## src/rtl/pipe_ctrl_pkg.sv

```systemverilog
// Shared types and constants for the pipeline controller.
package pipe_ctrl_pkg;

    localparam int REG_AW          = 3;
    localparam int MEM_TIMEOUT_DEF = 15;

    typedef enum logic [1:0] {
        RUN      = 2'd0,
        MEM_WAIT = 2'd1,
        HALT     = 2'd2
    } state_e;

endpackage

```

## src/rtl/pipe_ctrl_hazard_detect.sv

```systemverilog
// Load-use hazard detection.
// Flags an ID-stage source that depends on a load still sitting in EX.
module hazard_detect
    import pipe_ctrl_pkg::*;
(
    input  logic [REG_AW-1:0] id_rs1,
    input  logic [REG_AW-1:0] id_rs2,
    input  logic              id_use1,
    input  logic              id_use2,
    input  logic              ex_load,
    input  logic [REG_AW-1:0] ex_rd,
    output logic              load_use
);

    always_comb begin
        load_use = ex_load && ((id_use1 && (id_rs1 == ex_rd)) ||
                               (id_use2 && (id_rs2 == ex_rd)));
    end

endmodule

```

## src/rtl/pipe_ctrl.sv

```systemverilog
// Pipeline stall/flush controller: memory wait, halt, branch flush and load-use stall.
// Optional stall-cycle counter is built when PIPE_CTRL_PERF_EN is defined.
module pipe_ctrl
    import pipe_ctrl_pkg::*;
#(
    parameter int MEM_TIMEOUT = MEM_TIMEOUT_DEF
) (
    input  logic              clk,
    input  logic              rst,
    input  logic [REG_AW-1:0] id_rs1,
    input  logic [REG_AW-1:0] id_rs2,
    input  logic              id_use1,
    input  logic              id_use2,
    input  logic              ex_load,
    input  logic [REG_AW-1:0] ex_rd,
    input  logic              br_taken,
    input  logic              mem_req,
    input  logic              mem_ack,
    input  logic              halt_req,
    input  logic              start,
    output logic              pc_we,
    output logic              ifid_en,
    output logic              idex_en,
    output logic              exmem_en,
    output logic              memwb_en,
    output logic              ifid_flush,
    output logic              idex_flush,
    output logic              mem_err,
    output logic [1:0]        state,
    output logic [15:0]       stall_cnt
);

    localparam logic [7:0] TIMEOUT_LAST = 8'(MEM_TIMEOUT - 1);

    state_e     state_q, state_d;
    logic [7:0] wait_cnt_q, wait_cnt_d;
    logic       mem_err_q, mem_err_d;
    logic       load_use;
    logic       timeout;
    logic [4:0] run_en, en;
    logic [1:0] run_fl, fl;

    hazard_detect u_hazard (
        .id_rs1   (id_rs1),
        .id_rs2   (id_rs2),
        .id_use1  (id_use1),
        .id_use2  (id_use2),
        .ex_load  (ex_load),
        .ex_rd    (ex_rd),
        .load_use (load_use)
    );

    // Enables/flushes for a cycle that is free to advance: branch beats load-use.
    always_comb begin
        run_en = 5'b11111;
        run_fl = 2'b00;
        if (br_taken) begin
            run_fl = 2'b11;
        end else if (load_use) begin
            run_en = 5'b00111;
            run_fl = 2'b01;
        end
    end

    assign timeout = (wait_cnt_q == TIMEOUT_LAST);

    always_comb begin
        state_d    = state_q;
        wait_cnt_d = wait_cnt_q;
        mem_err_d  = 1'b0;
        en         = '0;
        fl         = '0;
        case (state_q)
            RUN: begin
                if (mem_req && !mem_ack) begin
                    state_d    = MEM_WAIT;
                    wait_cnt_d = '0;
                end else if (halt_req) begin
                    state_d = HALT;
                end else begin
                    en = run_en;
                    fl = run_fl;
                end
            end
            MEM_WAIT: begin
                // A timeout is treated as an ack so the pipeline cannot wedge.
                if (mem_ack || timeout) begin
                    en        = run_en;
                    fl        = run_fl;
                    state_d   = RUN;
                    mem_err_d = !mem_ack;
                end else begin
                    wait_cnt_d = wait_cnt_q + 8'd1;
                end
            end
            HALT: begin
                if (start) begin
                    state_d = RUN;
                end
            end
            default: state_d = RUN;
        endcase
        if (!rst) begin
            en = '0;
            fl = '0;
        end
    end

    always_ff @(posedge clk or negedge rst) begin
        if (!rst) begin
            state_q    <= RUN;
            wait_cnt_q <= '0;
            mem_err_q  <= 1'b0;
        end else begin
            state_q    <= state_d;
            wait_cnt_q <= wait_cnt_d;
            mem_err_q  <= mem_err_d;
        end
    end

    assign {pc_we, ifid_en, idex_en, exmem_en, memwb_en} = en;
    assign {ifid_flush, idex_flush} = fl;
    assign mem_err = mem_err_q;
    assign state   = state_q;

`ifdef PIPE_CTRL_PERF_EN
    logic [15:0] stall_cnt_q, stall_cnt_d;

    always_comb begin
        stall_cnt_d = stall_cnt_q;
        if (!pc_we && (stall_cnt_q != 16'hFFFF)) begin
            stall_cnt_d = stall_cnt_q + 16'd1;
        end
    end

    always_ff @(posedge clk or negedge rst) begin
        if (!rst) begin
            stall_cnt_q <= '0;
        end else begin
            stall_cnt_q <= stall_cnt_d;
        end
    end

    assign stall_cnt = stall_cnt_q;
`else
    assign stall_cnt = '0;
`endif

endmodule

```

## config.mk

```make
export PLATFORM = ihp-sg13g2
export DESIGN_NAME = pipe_ctrl
export DESIGN_NICKNAME = d
export VERILOG_FILES = /design/src/rtl/pipe_ctrl_pkg.sv /design/src/rtl/pipe_ctrl_hazard_detect.sv /design/src/rtl/pipe_ctrl.sv
export SDC_FILE = /design/constraint.sdc
export NUM_CORES = 1
export LEC_CHECK = 0
export ABC_AREA = 1
export BUFFER_PORTS_ARGS = -buffer_cell sg13g2_buf_2
export CAP_MARGIN = 40
export CORE_UTILIZATION = 25
export DETAILED_ROUTE_END_ITERATION = 7
export PLACE_DENSITY = 0.48
export SLEW_MARGIN = 10
export SYNTH_ARGS = -nofsm -noshare
export SYNTH_HDL_FRONTEND = slang
export SYNTH_SLANG_ARGS = --single-unit
```

## constraint.sdc

```tcl
create_clock -name clk -period 1.3 [get_ports clk]
set_clock_uncertainty 0.2 [all_clocks]
set_input_delay 0.26 -clock clk [delete_from_list [all_inputs] [get_ports clk]]
set_output_delay 0.26 -clock clk [all_outputs]
set_load 0.01 [all_outputs]
```

# ---- After elaboration in Yosys (flattened, before gate mapping)
# Index checks and enable logic that the tools add are counted.
dict set report totals {
  inputBits 19
  output_inout_bits 26
  reg_bits 11
}
dict set report classes {
  mux 24
  addsub 1
  n_reduce_logical 11
  n_eq_ne 10
}
# cell n
set ops {}
lappend ops {{5-bit 2-to-1 mux} 6}
lappend ops {{2-bit 2-to-1 mux} 9}
lappend ops {{8-bit 2-to-1 mux} 2}
lappend ops {{8-bit one-hot mux with 2 select lines} 1}
lappend ops {{5-bit one-hot mux with 2 select lines} 1}
lappend ops {{8-bit by 1-bit adder with 8-bit output (second input constant)} 1}
lappend ops {{8-bit by 4-bit equality test with 1-bit output (second input constant)} 1}
lappend ops {{2-bit inequality test (second input constant)} 4}
lappend ops {{3-bit equality test} 2}
lappend ops {{2-bit one-hot mux with 3 select lines} 1}
lappend ops {{3-bit AND reduction} 2}
lappend ops {{1-bit logical AND} 4}
lappend ops {{2-bit one-hot mux with 2 select lines} 1}
lappend ops {{1-bit 2-to-1 mux} 3}
lappend ops {{3-bit inequality test (second input constant)} 1}
lappend ops {{2-bit by 1-bit equality test with 1-bit output (second input constant)} 1}
lappend ops {{2-bit equality test (second input constant)} 1}
lappend ops {{2-bit zero test} 1}
lappend ops {{1-bit logical OR} 2}
lappend ops {{2-bit nonzero test} 1}
lappend ops {{1-bit zero test} 1}

# ---- Depth between registers and ports, before layout
# Gate-level depths: netlist of the first run.
dict set report logic_depth {
  depth_word 10
  ltp_mapped 10
}

# ---- Hierarchy
# A second synthesis of the first run with hierarchy kept.
dict set report unflattened {
  hier_cells 135
  hier_area_um2 1562.2
}
# mod cells_each n_inst seq_area_each_um2 area_per_inst_um2
set by_module_without_submodules {}
lappend by_module_without_submodules {pipe_ctrl 121 1 538.9 1415.2}
lappend by_module_without_submodules {hazard_detect 14 1 0.0 147.0}

# ---- Worst setup path before layout of the first run
# OpenSTA, ideal clock, no wires.
dict set report synth_timing {
  kind {register to output}
  startpoint {register wait_cnt_q[0]}
  endpoint {output port pc_we}
  path_slack_ns -0.003
  path_buffers 1
  arrival_time_ns 0.843
  path_stages_with_launch 11
  cell_sequence {dfrbpq_1 -> inv_2 -> nand2_1 -> nor2_1 -> nand2_1 -> nand2_1 -> nand2_1 -> nand2_1 -> nand2_1 -> nor2_1 -> buf_1}
}
dict set report synth_via {
  elab_chain_cells 5
}
# item line_no
set synth_rtl {}
lappend synth_rtl {{start, declared} pipe_ctrl.sv:36} ;# logic [7:0] wait_cnt_q, wait_cnt_d;
lappend synth_rtl {{start signal, assigned} pipe_ctrl.sv:116} ;# wait_cnt_q <= wait_cnt_d;
lappend synth_rtl {{8-bit by 4-bit equality test with 1-bit output} pipe_ctrl.sv:65} ;# assign timeout = (wait_cnt_q == TIMEOUT_LAST);
lappend synth_rtl {{1-bit logical OR} pipe_ctrl.sv:87} ;# if (mem_ack || timeout) begin
lappend synth_rtl {{5-bit 2-to-1 mux} pipe_ctrl.sv:87}
lappend synth_rtl {{5-bit one-hot mux with 2 select lines} pipe_ctrl.sv:73} ;# case (state_q)
lappend synth_rtl {{5-bit 2-to-1 mux} pipe_ctrl.sv:103} ;# if (!rst) begin
lappend synth_rtl {{end, declared} pipe_ctrl.sv:21} ;# output logic pc_we,
# No other way between the ends.

# ---- Worst setup path in the final report of the first run
dict set report layout_timing {
  startpoint {register wait_cnt_q[5]}
  endpoint {output port ifid_flush}
}
dict set report layout_via {
  elab_chain_cells 5
}
# item line_no
set layout_rtl {}
lappend layout_rtl {{8-bit by 4-bit equality test with 1-bit output} pipe_ctrl.sv:65}
lappend layout_rtl {{1-bit logical OR} pipe_ctrl.sv:87}
lappend layout_rtl {{2-bit 2-to-1 mux} pipe_ctrl.sv:87}
lappend layout_rtl {{2-bit one-hot mux with 2 select lines} pipe_ctrl.sv:73}
lappend layout_rtl {{2-bit 2-to-1 mux} pipe_ctrl.sv:103}
lappend layout_rtl {{end, declared} pipe_ctrl.sv:26} ;# output logic ifid_flush,
# No other way between the ends.

==> results.md, run 1 <==
- CP max FO: 4
- Mapped Area: 1542 um2
- R2r worst-path depth: 15
- Worst path required time: 0.84 ns
- Maxcap violations: 0
- Violated checks: negative setup slack
- RSZ-0062 raised after global routing: yes
- IO Port Bufs: 28
- Clk buf depth: 2
- Synth Instances: between 100 and 150
- DR WL/cell: 18.70 um
- Final non-filler cell total: 189
- Area leader, netlist: dfrbpq_1
- Die W: 113.5 um
- Period utilisation layout: 107.8%
- Min-Delay Startpoint: mem_ack
- Worst R2R Start: wait_cnt_q[5]
- Most common cell on crit path: nand2_2
- Min Tclk post-route: around 1.4 ns
- Area of the multi-input gates: 796.5 um2
- Initial Util: 26.07%
- # rows: 20
- Worst VDD drop: 2.132 mV
- Max-fanout violation count: 0
- Sum Neg Setup Slack: -0.6751 ns
- Initial antenna violation count: 0
- TritonCTS clock tree: done
- Ports: 45
- CP max-delay cell: dfrbpq_1
- Max frequency: 713.3 MHz
- Share of the synthesized area in the top cell type: 34.94%
- Synth unique cells: 22
- N_taps: 0
- Reg2Reg Capture Point: mem_err
- Slew Limit Headroom: 93.47%
- Number of global-route vias before repair: 947
- Worst Hold End: mem_err
- TritonRoute pass-1 iters: 4
- Main synth FF type: dfrbpq_1
- Drt via density: 4.571
- Storage cell area: between 500 and 600 um2
- #FFs+latches synth: 11
- # nets final: 209
- Worst hold slack: 0.01478 ns
- Post-DP HPWL: a little under 3000 um
- Die height: 113.5 um
- Routed vias: 864
- Core ar.: between 5000 and 6000 um2
- P_sw: 292.4 uW
- Comb pwr share: about a third
- Root Buffer: buf_4
- Worst hold path depth: 2
- DRC violations left: 0
- Filler cells: 405
- Worst-Margin Slew: 0.1637 ns
- Antenna Nets Post-Route: 0
- Final wirelength: 3534 um
- Clock Pin Slew Worst Setup and Hold Paths: 0.04 ns
- Status: finished, violations left
- Layout cell share with drive strength beyond 1: 35.98%
- CP arrival: 0.94 ns
- Total global-route track usage: 3.990%
- Starting DRT DRC Count: 76
- Depth of the CTS H-tree: 1
- Synth top area cells: dfrbpq_1 35%, nand2_1 13%, buf_1 8.9%
- Setup crit start kind: register
- Skew-Pair Late Insertion Delay: 0.17 ns
- Most numerous cell in the Yosys netlist: nand2_1
- Setup ws final: -0.1020 ns
- Yosys warning total: 1
- Total grt overflow: 0
- Max Slew Vio Count: 0
- Total power: around 1.1 mW
- CTS Buf Count: 3
- Leakage power: 244.4 nW
- Largest net degree at the start of global routing: 9
- Sw Share: a little over a quarter
- Diodes inserted: 0
- PwrDens: around 500 nW/um2
- Clk pwr share: 14.7%
- Gp weighted congestion: 0.5631
- Placed cell count: between 150 and 200
- First-pass GRT wire length: 5709 um
- Critical Path Sink Type: output port
- Clock Sinks: 11
- Share of the yosys chip area belonging to registers: 34.94%
- Die area: between 10000 and 15000 um2
- Synth-to-layout area growth: 37.18%
- Final number of setup-violating endpoints: 8
- Pint: between 700 and 800 uW
- Avg Cell Area, Syn: 11.77 um2
- CP max stage delay: 0.19 ns
- Share of power burned in registers: 52.6%
- CP cell instances: inv_2, nand2_2, nor2_2, nand2_2, nand2_2, nand2_2, nand2_2, nand2_2, nor2b_1, buf_2
- Final Hold Viols: 0
- Critical path type: reg -> out
- HP Class: in -> reg
- Cts hold-fix bufs: 0
- Synth cell count leaders: 27 x nand2_1, 19 x buf_1, 13 x nor2_1
- Worst reg2reg setup slack: -0.07 ns
[stage by stage]
stage | cell area, um2 | worst slack [ns] | util (%)
floorplan | 1655 | 0.03160 | -
global placement | 1916 | -0.01509 | 32.39
detailed placement | 1916 | -0.04131 | 32.39
CTS | 2088 | -0.1118 | 35.31
global route | 2116 | -0.1730 | 35.77
finish | 2116 | -0.1020 | 35.77
[metal layers]
| metal | wire length [um] | track usage [%] | vias to the layer above |
|---|---|---|---|
| Metal1 | - | - | 499 |
| Metal5 | 0 | 0 | - |
| Metal3 | 1613 | 6.280 | 17 |
| Metal4 | 82 | 0 | 0 |
| Metal2 | 1838 | 10.13 | 348 |
[layout by cell type, fill, tap and decap left out, types with 5 or more instances in the layout]
| master | count |
|---|---|
| buf_1 | 28 |
| buf_2 | 30 |
| dfrbpq_2 | 7 |
| inv_1 | 10 |
| nand2_1 | 19 |
| nand2_2 | 14 |
| nand3_1 | 7 |
| nor2_1 | 8 |
| nor2_2 | 6 |
| o21ai_1 | 5 |
| tielo | 16 |
| xor2_1 | 5 |
[final cells by class]
type,count,share of cell area [%]
inverter,15,4.889
clock buffer,3,2.058
multi-input combinational,84,37.65
tie,16,5.489
timing repair buffer,59,23.58
clock inverter,1,0.2573
sequential,11,26.07
[worst max-delay path: cells and delay by family, from the launching register on]
family	cells	cell delay, ns
simple gates	8	0.45
flops	1	0.19
buf+inv	2	0.14
[logic make-up (layout without fill, tap and decap cells)]
| logic type | count (synthesis) | in the layout | synth area share [%] |
|---|---|---|---|
| XOR/XNOR | 6 | 6 | 5.647 |
| AO/OA/AOI/OAI | 9 | 9 | 5.294 |
| AND/OR/NAND/NOR | 69 | 69 | 37.29 |
| other | 1 | 16 | 0.4706 |
| buffers and inverters | 35 | 78 | 16.35 |
| flip-flops | 11 | 11 | 34.94 |
[power by group through the flow]
stage	Combinational [mW]	Sequential, mW	Clock (mW)
after CTS	0.340	0.556	0.163
after global placement	0.309	0.559	0
after detailed placement	0.315	0.558	0
after global routing	0.391	0.565	0.174
final	0.348	0.562	0.157
after floorplan	0.183	0.568	0
[worst max-delay path by stage]
stage / slack (ns) / endpoint / cells after the start / from
floorplan: 0.03 / pc_we / 10 / wait_cnt_q[0]
global placement: -0.02 / idex_flush / 10 / wait_cnt_q[5]
detailed placement: -0.04 / idex_flush / 8 / mem_ack
CTS: -0.11 / ifid_flush / 10 / wait_cnt_q[4]
global route: -0.17 / ifid_flush / 10 / wait_cnt_q[5]
finish: -0.10 / ifid_flush / 10 / wait_cnt_q[5]
[timing repair]
| action | in CTS | in global routing |
|---|---|---|
| resized for setup | 17 | 10 |
| pin swaps | 4 | 2 |
| setup buffers | 10 | 1 |
| endpoints found under the setup margin | 7 | 12 |
[registers in the layout, summed over array words and instances, names as in the netlist]
register / cells
mem_err: 1
state: 2
wait_cnt_q: 8
No activity file was read; power rests on OpenSTA's default activity.
==> run 2: changes to the inputs <==
==> constraint.sdc (replaced) <==
create_clock -name clk -period 1.59 [get_ports clk]
set_clock_uncertainty 0.2 [all_clocks]
set_input_delay 0.318 -clock clk [delete_from_list [all_inputs] [get_ports clk]]
set_output_delay 0.318 -clock clk [all_outputs]
set_load 0.01 [all_outputs]
==> run 2 against run 1 <==
Net effect:
- the run now ends clean
- register-to-register slack better by 0.39 ns
- critical endpoint is now idex_flush
- sequential power is 17% lower
- via count is 7.2% lower
==> results.md, run 2 (synthesis results as in run 1) <==
- Clock Sinks: 11
- Commonest non-fill, non-tap cells in the layout: 28 x buf_2, 21 x nand2_1, 16 x tielo
- Filler cells: 401
- Sum Neg Setup Slack: 0 ns
- CTS Buf Count: 3
- Diodes inserted: 0
- Depth of the CTS H-tree: 1
- Slew Limit Headroom: 90.77%
- Final wirelength: roughly 3300 um
- Max Slew Vio Count: 0
- CP max FO: 4
- Share of power burned in registers: 55.0%
- Die height: 113.5 um
- Pint: 617.2 uW
- Crit path from: wait_cnt_q[7]
- Worst reg2reg setup slack: 0.32 ns
- DR WL/cell: 19.46 um
- Worst-Margin Slew: 0.2314 ns
- Clock Pin Slew Worst Setup and Hold Paths: 0.05 ns
- Period utilisation layout: 94.75%
- Synth-to-layout area growth: 26.12%
- Critical Path Sink Type: output port
- Clk buf depth: 2
- Die W: 113.5 um
- Total grt overflow: 0
- Maxcap violations: 0
- Setup crit start kind: register
- Layout cell share with drive strength beyond 1: 36.69%
- Root Buffer: buf_4
- Status: finished, final reports clean
- Max-fanout violation count: 0
- Worst hold slack: 0.05886 ns
- CP endpoint: idex_flush
- Worst hold path depth: 2
- Initial antenna violation count: 0
- Sw Share: 27.63%
- Antenna Nets Post-Route: 0
- Core ar.: 5915 um2
- Most common cell after layout, fill and taps aside: buf_2
- Routed vias: ~800
- R2r worst-path depth: 9
- HP Class: in -> reg
- Gp weighted congestion: between 0.5 and 0.6
- Ports: 45
- Max frequency: about 660 MHz
- Number of global-route vias before repair: a little over 900
- Largest net degree at the start of global routing: 9
- Biggest register: wait_cnt_q
- Die area: 12890 um2
- PwrDens: roughly 440 nW/um2
- # rows: 20
- Critical path type: reg -> out
- Worst path required time: approximately 1.1 ns
- TritonCTS clock tree: done
- Comb pwr share: 28.8%
- Drt via density: 4.746
- CP arrival: 0.99 ns
- Min Tclk post-route: ~1.5 ns
- DRC violations left: 0
- First-pass GRT wire length: 5313 um
- N_taps: 0
- Leakage power: 255.8 nW
- IO Port Bufs: 28
- Skew-Pair Late Insertion Delay: approximately 0.17 ns
- Worst R2R Start: wait_cnt_q[1]
- Initial Util: between 20% and 30%
- Post-DP HPWL: 2757 um
- Final Hold Viols: 0
- TritonRoute pass-1 iters: 4
- Worst VDD drop: 1.996 mV
- Final number of setup-violating endpoints: 0
- Total global-route track usage: 3.680%
- Max reg flops: 8
- Cts hold-fix bufs: 0
- Clk pwr share: between 10% and 20%
- Starting DRT DRC Count: 28
- # nets final: 189
- P_sw: 235.8 uW
- Reg2Reg Capture Point: wait_cnt_q[6]
run 2: changes by cell type in the layout (fill, tap and decap cells not counted), sizes merged:
cell,delta
buf,-20
run 2: worst min-delay path by stage:
stage	slack (ns)	startpoint	to
floorplan	0.09	wait_cnt_q[6]	wait_cnt_q[6]
global placement	0.10	wait_cnt_q[7]	wait_cnt_q[7]
detailed placement	0.11	wait_cnt_q[6]	wait_cnt_q[6]
CTS	0.06	mem_ack	mem_err
global route	0.06	mem_ack	mem_err
finish	0.06	mem_ack	mem_err
run 2: worst max-delay path, cell delays in order, from the launching register on:
cell and delay, ns:
dfrbpq_2 0.19, inv_1 0.04, nand2_1 0.07, nor2_2 0.06, nand2_2 0.07, nand2_1 0.05, nand2_2 0.06, nand2_2 0.04
nand2_2 0.08, nor2_1 0.07, buf_2 0.09
run 2: stage by stage:
stage | cell area, um2 | instances | worst slack [ns] | utilization [%] | total power [mW]
2_1_floorplan | 1651 | 146 | 0.2031 | - | 0.6127
3_3_place_gp | 1789 | 158 | 0.1506 | 30.25 | 0.6866
3_5_place_dp | 1789 | 158 | 0.1141 | 30.25 | 0.6886
4_1_cts | 1851 | 162 | 0.01257 | 31.29 | 0.8324
5_1_grt | 1945 | 169 | -0.006787 | 32.88 | 0.9012
6_report | 1945 | 169 | 0.08340 | 32.88 | 0.8532
run 2: power by group through the flow:
stage / clock (mW) / sequential, mW / combinational (mW)
global route: 0.152 / 0.472 / 0.277
finish: 0.138 / 0.469 / 0.246
global placement: 0 / 0.465 / 0.221
detailed placement: 0 / 0.467 / 0.222
floorplan: 0 / 0.464 / 0.149
CTS: 0.141 / 0.466 / 0.225
run 2: layout make-up:
| class | count | area, um2 | area share (%) |
|---|---|---|---|
| tie cells | 16 | 116.1 | 5.970 |
| clock buffers | 3 | 43.55 | 2.239 |
| repair buffers | 39 | 350.2 | 18.00 |
| inverters | 15 | 99.79 | 5.131 |
| clock inverters | 1 | 5.443 | 0.2799 |
| flip-flops and latches | 11 | 553.4 | 28.45 |
| multi-input cells | 84 | 776.6 | 39.93 |
run 2: metal layers:
metal   GRT usage, %  routed length [um]  share of wire, %  vias to the layer above
Metal5             0                   0                 0                        -
Metal4             0                  13              0.40                        0
Metal3         6.423                1570                48                        4
Metal2         8.515                1705                52                      341
Metal1             -                   -                 -                      457
run 2: what timing repair did:
item                       CTS  global route
setup endpoints to repair    7             7
setup buffers                0             7
gates resized for setup      5            16
pin swaps                    0             2
